### src/rtl/blank_sched.sv
// blank_sched: line/frame timing controller driving the blank mapper schedule and pixel enable.
// Outputs are registered from the next-cycle position so they line up with the counters.
module blank_sched #(
   parameter int CNT_W  = 16,
   parameter int BS_LEN = 4,
   parameter int BE_LEN = 4
) (
   input  logic             clk,
   input  logic             rst,
   input  logic             td_enable,
   input  logic [1:0]       td_lane_count,
   input  logic [CNT_W-1:0] td_h_active,
   input  logic [CNT_W-1:0] td_h_blank,
   input  logic [CNT_W-1:0] td_v_active,
   input  logic [CNT_W-1:0] td_v_blank,
   output logic             sched_blank_en,
   output logic             sched_blank_id,
   output logic [1:0]       sched_blank_state,
   output logic             sched_active_en,
   output logic             sched_sof,
   output logic [CNT_W-1:0] sched_line,
   output logic             sched_cfg_err
);
   localparam int W1 = CNT_W + 1;
   localparam logic [W1-1:0] BS_W = W1'(BS_LEN);
   localparam logic [W1-1:0] BE_W = W1'(BE_LEN);
   localparam logic [W1-1:0] ONE = W1'(1);
   typedef enum logic {IDLE, RUN} state_t;
   state_t state, nstate;
   logic [W1-1:0] col, l, ha, ht, va, vt, n;
   logic [W1-1:0] ncol, nl, nha, nht, nva, nvt, nn;
   logic [W1-1:0] in_n, in_ht, in_vt, o;
   logic valid, line_end, frame_end, load, nerr;
   logic run, act, bs, start, be;
   always_comb begin
      in_n = td_lane_count == 2'b00 ? W1'(12) : td_lane_count == 2'b01 ? W1'(6) : W1'(3);
      in_ht = {1'b0, td_h_active} + {1'b0, td_h_blank};
      in_vt = {1'b0, td_v_active} + {1'b0, td_v_blank};
      valid = |td_h_active && |td_v_active && |td_v_blank && td_lane_count != 2'b11 &&
              {1'b0, td_h_blank} >= BS_W + BE_W + in_n + ONE;
      line_end = col == ht - ONE;
      frame_end = line_end && l == vt - ONE;
      nstate = state;
      ncol = col;
      nl = l;
      nha = ha;
      nht = ht;
      nva = va;
      nvt = vt;
      nn = n;
      nerr = td_enable && sched_cfg_err;
      load = 1'b0;
      if (!td_enable) begin
         nstate = IDLE;
         ncol = '0;
         nl = '0;
      end else if (state == IDLE) begin
         if (!sched_cfg_err) begin
            load = valid;
            nerr = !valid;
         end
      end else if (frame_end) begin
         // Frame boundary: config is re-latched here or the stream stops.
         load = valid;
         nerr = !valid;
         nstate = IDLE;
         ncol = '0;
         nl = '0;
      end else if (line_end) begin
         ncol = '0;
         nl = l + ONE;
      end else
         ncol = col + ONE;
      if (load) begin
         nstate = RUN;
         ncol = '0;
         nl = '0;
         nha = {1'b0, td_h_active};
         nht = in_ht;
         nva = {1'b0, td_v_active};
         nvt = in_vt;
         nn = in_n;
      end
      run = nstate == RUN;
      o = ncol - nha;
      act = run && ncol < nha && nl < nva;
      bs = ncol >= nha && o < BS_W;
      start = ncol >= nha && !bs && o < BS_W + nn;
      be = ncol >= nha && ncol >= nht - BE_W && (nl + ONE < nva || nl == nvt - ONE);
   end
   always_ff @(posedge clk or posedge rst) begin
      if (rst) begin
         state <= IDLE;
         col <= '0;
         l <= '0;
         ha <= '0;
         ht <= '0;
         va <= '0;
         vt <= '0;
         n <= '0;
         sched_blank_en <= 1'b0;
         sched_blank_id <= 1'b0;
         sched_blank_state <= 2'b00;
         sched_active_en <= 1'b0;
         sched_sof <= 1'b0;
         sched_line <= '0;
         sched_cfg_err <= 1'b0;
      end else begin
         state <= nstate;
         col <= ncol;
         l <= nl;
         ha <= nha;
         ht <= nht;
         va <= nva;
         vt <= nvt;
         n <= nn;
         sched_blank_en <= run && !act;
         sched_blank_id <= run && !act && nl + ONE < nva;
         sched_blank_state <= !run || act ? 2'b00 : bs ? 2'b01 : start ? 2'b10 : be ? 2'b11 : 2'b00;
         sched_active_en <= act;
         sched_sof <= run && nl == '0 && ncol == '0;
         sched_line <= run ? nl[CNT_W-1:0] : '0;
         sched_cfg_err <= nerr;
      end
   end
endmodule

### config.mk
export PLATFORM = ihp-sg13g2
export DESIGN_NAME = blank_sched
export DESIGN_NICKNAME = d
export VERILOG_FILES = /design/src/rtl/blank_sched.sv
export SDC_FILE = /design/constraint.sdc
export NUM_CORES = 1
export LEC_CHECK = 0
export ABC_CLOCK_PERIOD_IN_PS = 4800
export BUFFER_PORTS_ARGS = -buffer_cell sg13g2_buf_4
export CAP_MARGIN = 20
export CORE_ASPECT_RATIO = 0.7
export CORE_MARGIN = 25
export CORE_UTILIZATION = 64
export CTS_CLUSTER_DIAMETER = 40
export DETAILED_ROUTE_END_ITERATION = 12
export PLACE_DENSITY = 0.81
export SLEW_MARGIN = 20
export SYNTH_ARGS = -nofsm -noshare
export SYNTH_HDL_FRONTEND = slang
export SYNTH_SLANG_ARGS = --single-unit
### constraint.sdc
create_clock -name clk -period 4.8 [get_ports clk]
set_clock_uncertainty 0.1 [all_clocks]
set_input_delay 0.96 -clock clk [delete_from_list [all_inputs] [get_ports clk]]
set_output_delay 0.96 -clock clk [all_outputs]
set_load 0.01 [all_outputs]
After elaboration in Yosys (flattened, before gate mapping)
Cells that the tools add are included.
- register bits: 143
- logic and storage cells: 104
- bits of input ports: 69
- reduce and logical (&&, ||, !) cells: 29
- $add $sub $neg: 13
- muxes and demuxes: 34
- order comparisons: 8
- equality and inequality tests: 5
- operator list (cell ; number):
    two-way mux 17 bit ; 15
    < comparator 17 bit ; 4
    adder 17 x 1 -> 17 bit (second input constant) ; 3
    equality test 17 bit ; 3
    subtractor 17 x 1 -> 17 bit (second input constant) ; 3
    OR reduction 16 bit ; 3
    adder 16 x 16 -> 17 bit ; 2
    >= comparator 17 bit ; 2
    zero test 17 bit ; 2
    adder 3 x 17 -> 17 bit (first input constant) ; 1
    logical AND 1 bit ; 17
    < comparator 17 x 3 -> 1 bit (second input constant) ; 1
    subtractor 17 bit ; 1
    subtractor 17 x 3 -> 17 bit (second input constant) ; 1
    >= comparator 16 x 6 -> 1 bit ; 1
    two-way mux 16 bit ; 1
    two-way mux 1 bit ; 12
    two-way mux 2 bit ; 4
    adder 5 x 1 -> 6 bit (second input constant) ; 1
    adder 4 x 4 -> 5 bit (first input constant) ; 1
    zero test 1 bit ; 4
    two-way mux 4 bit ; 1
    two-way mux 3 bit ; 1
    equality test 2 x 1 -> 1 bit (second input constant) ; 1
    3 further kinds ; 4

Longest topological paths before layout
Gate-level depths: netlist (run 1).
- depth in word-level cells: 20
- mapped depth: 30
- depth with buffers taken out: 22

Least setup slack after synthesis (run 1)
Ideal clock, no wire load.
- path kind: input to register
- start: in td_h_active[9]
- end: reg sched_blank_state[0]
- arrival time: 3.877 ns
- path slack: 0.685 ns
- library setup time: 0.138 ns
- buffers on the path: 7
- data required time: 4.562 ns
- cell stages on the path: 27
- path through: buf_1 -> nor4_1 -> nand4_1 -> nand4_1 -> buf_1 -> or3_1 -> buf_2 -> nand2_1 -> buf_1 -> a221oi_1 -> buf_4 -> and2_1 -> a22oi_1 -> a21o_1 -> buf_2 -> a221oi_1 -> nor4_2 -> a221oi_1 -> buf_2 -> and3_1 -> or2_1 -> nand3_1 -> or4_1 -> or3_1 -> nor3_2 -> nand2_1 -> a221oi_1
- cells in the longest elaborated chain, start to end: 18
- elaborated cells on any way between the ends: 46
- those cells by class: 6 x add/sub; 7 x order compare; 1 x eq/ne; 16 x mux; 16 x reduce/logical
- RTL lines (item ; RTL line ; RTL):
    from (decl) ; 12 ; input logic [CNT_W-1:0] td_h_active,
    OR reduction 16 bit (*) ; 39 ; valid = |td_h_active && |td_v_active && |td_v_blank && td_lane_count != 2'b11 &&
    logical AND 1 bit (*) (4 in a row) ; 39 ;
    two-way mux 1 bit (on tied branches) ; 58, 62 ;
    two-way mux 1 bit (*) ; 57 ; end else if (state == IDLE) begin
    two-way mux 1 bit (*) ; 53 ; if (!td_enable) begin
    two-way mux 17 bit (*) ; 74 ; if (load) begin
    named net ncol[3] ; 31 ; logic [W1-1:0] ncol, nl, nha, nht, nva, nvt, nn;
    subtractor 17 bit ; 85 ; o = ncol - nha;
    < comparator 17 x 3 -> 1 bit ; 87 ; bs = ncol >= nha && o < BS_W;
    logical AND 1 bit ; 87 ;
    zero test 1 bit ; 88 ; start = ncol >= nha && !bs && o < BS_W + nn;
    logical AND 1 bit (2 in a row) ; 88 ;
    two-way mux 2 bit (2 in a row) ; 119 ; sched_blank_state <= !run || act ? 2'b00 : bs ? 2'b01 : start ? 2'b10 : be ? 2'b11 : 2'b00;
    two-way mux 2 bit (*) ; 119 ;
    to (signal assigned) ; 119 ;
    to (decl) ; 18 ; output logic [1:0] sched_blank_state,
Mark *: on every way through the listed nets, which the timed path passes. The rest lies on a longest branch.

Final worst setup path (run 1)
- start: in td_h_active[12]
- end: reg sched_blank_state[0]
- cells in the longest elaborated chain, start to end: 18
- elaborated cells on any way between the ends: 46
- those cells by class: 6 x add/sub; 7 x order compare; 1 x eq/ne; 16 x mux; 16 x reduce/logical
- RTL lines (item ; RTL line):
    OR reduction 16 bit ; 39
    logical AND 1 bit (4 in a row) ; 39
    two-way mux 1 bit (on tied branches) ; 58, 62
    two-way mux 1 bit ; 57
    two-way mux 1 bit ; 53
    two-way mux 17 bit ; 74
    subtractor 17 bit ; 85
    < comparator 17 x 3 -> 1 bit ; 87
    logical AND 1 bit ; 87
    zero test 1 bit ; 88
    logical AND 1 bit (2 in a row) ; 88
    two-way mux 2 bit (2 in a row) ; 119
    two-way mux 2 bit (*) ; 119
Every way passes the cells marked *; elsewhere a longest branch is shown, timed or not.

==> metrics.csv, run 1 <==
metric,value,unit
outcome,"complete, but fails checks",
violations,max-fanout violations,
hold_buffers,0,
clk_pin_slew_worst_paths,0.03,ns
htree_num_levels,5,
grt_pass1_vias,14467,
pin_count,92,
tritoncts,done,
synth_ff_type,dfrbpq_1,
hpwl,52200,um
nFillCells,1987,
viasPerCell,7.20,
p_comb_share,26.7,%
die_w,291,um
finalSetupViolations,0,
place_congestion,0.576,
cp.arrival,4.74,ns
antenna_found_initial,0,
r2r.worst_path.cells,24,
crit_required,4.94,ns
synth_top_area_share,27.0,%
drv_fanout,1,
ys_ff_latch,143,
cts_sinks,143,
crit_fanout,8,
core_area,39900,um^2
post_synth_num_cell_types,38,
ir_worst_vdd,3250,uV
hold_viol,0,
rows,44,
p_clk_share,31.7,%
drtAntennaViolNets,0,
n_antenna_cell,0,
avgRoutedWirePerCell,31.4,um
grt.total_usage,13.0,%
grt_pass1_wl,98500,um
seqCellArea,7010,um^2
num_vias,14923,
hp-class,flop to flop,
timing.rr.end,sched_blank_state[0],
tightest_slew,0.604,ns
min_from,n[16],
route.metal3.wl,33100,um
cp-startpoint,td_h_active[12],
drt-metal2-wl,27000,um
rsz0062_at_grt,true,
synthTopCellsByArea,"dfrbpq_1, xnor2_1, buf_1, o21ai_1, nor2_1",
grt_max_degree,17,
clk_latency,0.38,ns
routed_wl,65000,um
power.share.sequential,41.6,%
wl_metal4,4320,um
slew_headroom,75.9,%
r2r-start,vt[0],
synth_top_area_cell,dfrbpq_1,
portBuffers,91,
overflow,0,
r2r_setup_slack,0.28,ns
nWellTaps,0,
switching_share,28.4,%
numCtsBuffers,49,
dpl_cell_area,25900,um^2
power_density,168,nW/um^2
dr.pass1.iters,5,
period_share,95.9,%
fp.dieH,219,um
finalCriticalPeriod,4.60,ns
synthCells,2047,
maxCapViolations,0,
drt_iter0_drc,1363,
fin_area,27600,um^2
synthesis.area,26000,um^2
drcViolationCount,0,
syn_avg_cell_area,12.7,um^2
whs_path_depth,1,
worstSetupStartpointType,input port,
finalNetCount,2129,
holdWs,0.196,ns
syn_nets,2116,
synth_warnings,1,
end_kind,flop,
drive_gt1_share,8.92,%
synth_common_cells,"buf_1, nor2_1, o21ai_1",
multi_input_area,15800,um^2
synth-seq-area-share,27.0,%
switchingPower,1310,uW
p_leak,0.933,uW
maxSlewViolCount,0,
min_to,n[16],
path_class,input port to flop,
synth.most_common_cell,buf_1,
start_util,65.0,%
dieArea,63500,um^2
areaGrowthSynthToFinish,6.20,%
cts_root_buffer,buf_8,
cts.path.max_buffers,3,
intPower,3310,uW
fmax,0.217,GHz
cell families after synthesis:
logic type                count (synthesis)  share of synthesized area (%)
and+or+nand+nor                         865                           31.2
DFF                                     143                           27.0
buffers and inverters                   414                           12.4
AOI/OAI and AO/OA                       398                           16.0
xor gates and xnor gates                179                           10.0
muxes                                    48                           3.35
metal layers:
metal	up-vias	GRT usage (%)	part of all wire, %
Metal5	-	0.156	0.85
Metal4	50	0.316	6.7
Metal3	835	24.4	51
Metal2	6932	27.3	42
Metal1	7106	-	-
registers in the layout, indices dropped and copies added (netlist names), 2 cells and up:
register,cells
vt,17
ha,17
sched_line,16
va,17
col,17
ht,17
sched_blank_state,2
n,17
l,17
placed cells by master, fill, tap and decap left out, types with 3 or more instances in the layout:
cell type	synthesis	final
nor2b_1	25	25
mux2_1	48	48
nand2_1	140	140
nor3_1	66	66
nor4_2	9	13
nor4_1	68	64
nand4_1	48	48
a21o_1	44	44
or3_1	11	11
nor3_2	6	6
and2_1	74	74
dfrbpq_1	143	143
nand2b_1	44	44
a21oi_2	8	8
or2_1	34	34
xnor2_1	120	120
nand3_1	86	86
and3_1	28	28
buf_8	13	34
nor2_2	4	4
and4_1	22	22
a221oi_1	52	52
or4_1	15	15
nand3b_1	21	21
a22oi_1	36	36
inv_1	122	137
buf_1	213	152
buf_2	48	6
nor2_1	162	162
o21ai_1	146	146
inv_2	3	3
xor2_1	59	59
buf_16	1	16
a21oi_1	111	111
buf_4	14	92
cell type report:
| class | count | area share, % |
|---|---|---|
| Clock buffer | 49 | 5.45 |
| Clock inverter | 15 | 0.296 |
| Inverter | 125 | 2.49 |
| Multi-Input combinational cell | 1490 | 57.2 |
| Sequential cell | 143 | 25.4 |
| Timing Repair Buffer | 251 | 9.13 |
power groups by stage:
| stage | clock network [uW] | logic [uW] | registers [uW] |
|---|---|---|---|
| after floorplan | 0 | 1020 | 1880 |
| after global placement | 0 | 1140 | 1930 |
| after detailed placement | 0 | 1180 | 1930 |
| after CTS | 1460 | 1190 | 1920 |
| after global routing | 1510 | 1340 | 1930 |
| final | 1460 | 1240 | 1920 |
worst max-delay path by stage:
stage / end / slack [ns] / cells after the start
4_1_cts: sched_blank_state[0] / 0.23 / 24
3_3_place_gp: sched_blank_state[0] / 0.02 / 22
5_1_grt: sched_blank_state[0] / -0.02 / 23
6_report: sched_blank_state[0] / 0.20 / 22
3_5_place_dp: sched_blank_state[0] / -0.04 / 22
2_1_floorplan: sched_blank_state[0] / 0.68 / 27
per-stage QoR:
step | TNS, ns | instances | utilization [%] | worst slack (ns) | total power (uW)
after floorplan | 0 | 2047 | - | 0.685 | 2890
after CTS | 0 | 2066 | 68.8 | 0.226 | 4570
final | 0 | 2073 | 69.1 | 0.198 | 4620
after detailed placement | -0.0567 | 2002 | 64.8 | -0.0367 | 3110
after global routing | -0.0207 | 2073 | 69.1 | -0.0207 | 4790
after global placement | 0 | 2002 | 64.8 | 0.0228 | 3070
worst max-delay path: stages:
cell and delay (ns):
buf_4 0.08, nor4_1 0.39, nand4_1 0.31, nand4_1 0.16
nor2_1 0.07, and2_1 0.11, nand3_1 0.09, buf_1 0.19
a21oi_1 0.15, nor4_1 0.26, nand4_1 0.34, nor4_2 0.25
nand2b_2 0.15, nor3_2 0.13, nand3_1 0.17, mux2_1 0.17
a22oi_1 0.07, nor4_1 0.21, a21o_1 0.12, and4_1 0.16
nand2_1 0.06, a221oi_1 0.14
timing repair:
item	CTS	global route
gates resized for setup	0	4
endpoints found under the setup margin	0	2
setup buffers	0	7
No activity file was read; power rests on OpenSTA's default activity.
==> inputs of run 2 (changes only) <==
--- a/config.mk
+++ b/config.mk
@@ -13,6 +13,7 @@
 export CORE_UTILIZATION = 64
 export CTS_CLUSTER_DIAMETER = 40
 export DETAILED_ROUTE_END_ITERATION = 12
+export GPL_TIMING_DRIVEN = 0
 export PLACE_DENSITY = 0.81
 export SLEW_MARGIN = 20
 export SYNTH_ARGS = -nofsm -noshare
==> run 2 against run 1 <==
The run still ends with max-fanout violations unresolved. Fmax fell by 2.9%. Routed wire length rose by 15%. Total power rose by 4.4%. Flip-flop and latch count did not move. Critical path depth rose by 6. Critical path type unchanged.
==> metrics.csv, run 2 (synthesized netlist as in run 1, its figures left out) <==
metric,value,unit
outcome,"complete, but fails checks",
violations,max-fanout violations,
cts_sinks,143,
switchingPower,1410,uW
clk_latency,0.37,ns
cts.path.max_buffers,3,
hold_buffers,0,
pin_count,92,
intPower,3420,uW
timing.rr.end,sched_blank_state[0],
clk_pin_slew_worst_paths,0.03,ns
areaGrowthSynthToFinish,14.4,%
place_congestion,0.566,
start_util,65.0,%
viasPerCell,7.19,
p_comb_share,30.5,%
power,4830,uW
numCtsBuffers,49,
switching_share,29.2,%
drcViolationCount,0,
dpl_cell_area,27000,um^2
final_cell_mix,"buf_1, nor2_1, o21ai_1, dfrbpq_1, nand2_1",
ir_worst_vdd,4730,uV
layoutNonFillerInstCount,2276,
period_share,98.7,%
grt_pass1_vias,15023,
path_class,input port to flop,
tritoncts,done,
min_to,n[16],
r2r.worst_path.cells,31,
r2r-start,vt[0],
portBuffers,32,
grt.total_usage,14.7,%
maxCapViolations,0,
whs_path_depth,1,
finalNetCount,2332,
hpwl,57800,um
power_density,163,nW/um^2
cts_root_buffer,buf_8,
slew_headroom,80.0,%
setup_ws,0.0618,ns
fin_area,29700,um^2
htree_num_levels,5,
crit_fanout,8,
avgRoutedWirePerCell,32.8,um
finalCriticalPeriod,4.74,ns
tightest_slew,0.501,ns
min_from,n[16],
overflow,0,
core_area,39900,um^2
finalSetupViolations,0,
hp-class,flop to flop,
power.share.sequential,38.8,%
p_clk_share,30.7,%
antenna_found_initial,0,
r2r_setup_slack,0.06,ns
grt_pass1_wl,109000,um
die_w,291,um
nWellTaps,0,
p_leak,0.836,uW
fmax,0.211,GHz
maxSlewViolCount,0,
num_vias,16363,
n_antenna_cell,0,
grt_max_degree,17,
drv_fanout,1,
layout_commonest_cell,buf_1,
cp.arrival,4.84,ns
post-place-ws,-1.99,ns
rows,44,
drt_iter0_drc,1548,
fin_tns_setup,0,ns
placedCellCount,2162,
dieArea,63500,um^2
end_kind,flop,
drtAntennaViolNets,0,
dr.pass1.iters,7,
drive_gt1_share,13.3,%
fp.dieH,219,um
crit_required,4.90,ns
hold_viol,0,
worstSetupStartpointType,input port,
routed_wl,74700,um
rsz0062_at_grt,true,
run 2: critical path, cell delays in order:
cell      delay, ns
buf_2          0.06
buf_2          0.13
inv_1          0.12
a221oi_1       0.13
nand4_1        0.19
buf_2          0.14
buf_1          0.08
nor3_2         0.29
nor2_2         0.14
buf_8          0.11
buf_8          0.09
buf_8          0.09
buf_8          0.10
buf_8          0.10
buf_8          0.10
buf_4          0.11
buf_8          0.09
o21ai_1        0.17
xor2_1         0.22
buf_1          0.12
o21ai_1        0.06
a221oi_1       0.26
nand3_1        0.21
nor4_2         0.16
a21o_1         0.12
and4_1         0.19
nand2_1        0.06
a221oi_1       0.22
run 2: per-layer routing:
layer / routed length, um / global-route usage [%] / part of all wire (%) / vias up
Metal5: 1250 / 0.516 / 1.7 / -
Metal4: 6930 / 0.551 / 9.3 / 77
Metal3: 36200 / 26.7 / 48 / 1234
Metal2: 30300 / 31.4 / 41 / 7555
Metal1: - / - / - / 7497
run 2: what timing repair did:
action,in CTS,in global routing
pin swaps,18,43
resized for setup,56,84
cloned,0,0
endpoints found under the setup margin,26,4
setup buffers,24,31
run 2: power by group through the flow:
stage / Combinational (uW) / Clock (uW) / Sequential [uW]
finish: 1470 / 1480 / 1870
global route: 1570 / 1530 / 1880
CTS: 1380 / 1470 / 1870
detailed placement: 1330 / 0 / 1880
global placement: 1260 / 0 / 1900
floorplan: 1020 / 0 / 1880
run 2: worst max path at each step:
stage,slack [ns],endpoint,startpoint,depth (start not counted)
6_report,0.06,sched_blank_state[0],td_enable,28
5_1_grt,-0.1,sched_blank_state[0],td_h_blank[5],31
4_1_cts,0.007,sched_blank_state[0],td_enable,24
3_5_place_dp,-1.99,sched_blank_state[1],td_h_active[12],30
3_3_place_gp,-0.77,sched_blank_state[0],td_h_active[12],26
2_1_floorplan,0.68,sched_blank_state[0],td_h_active[9],27
run 2: metrics by stage:
| step | utilization, % | hold slack (ns) |
|---|---|---|
| after floorplan | - | 0.161 |
| after global placement | 66.2 | 0.171 |
| after detailed placement | 67.7 | 0.175 |
| after CTS | 72.9 | 0.183 |
| after global routing | 74.4 | 0.200 |
| final | 74.4 | 0.182 |
run 2: cell type report:
cell class / instances / area [um^2]
multi-input cells: 1490 / 16000
fillers: 1854 / 10200
flip-flops and latches: 143 / 7010
plain buffers: 284 / 2610
repair buffers: 170 / 1780
clock buffers: 49 / 1500
inverters: 125 / 688
clock inverters: 15 / 81.6
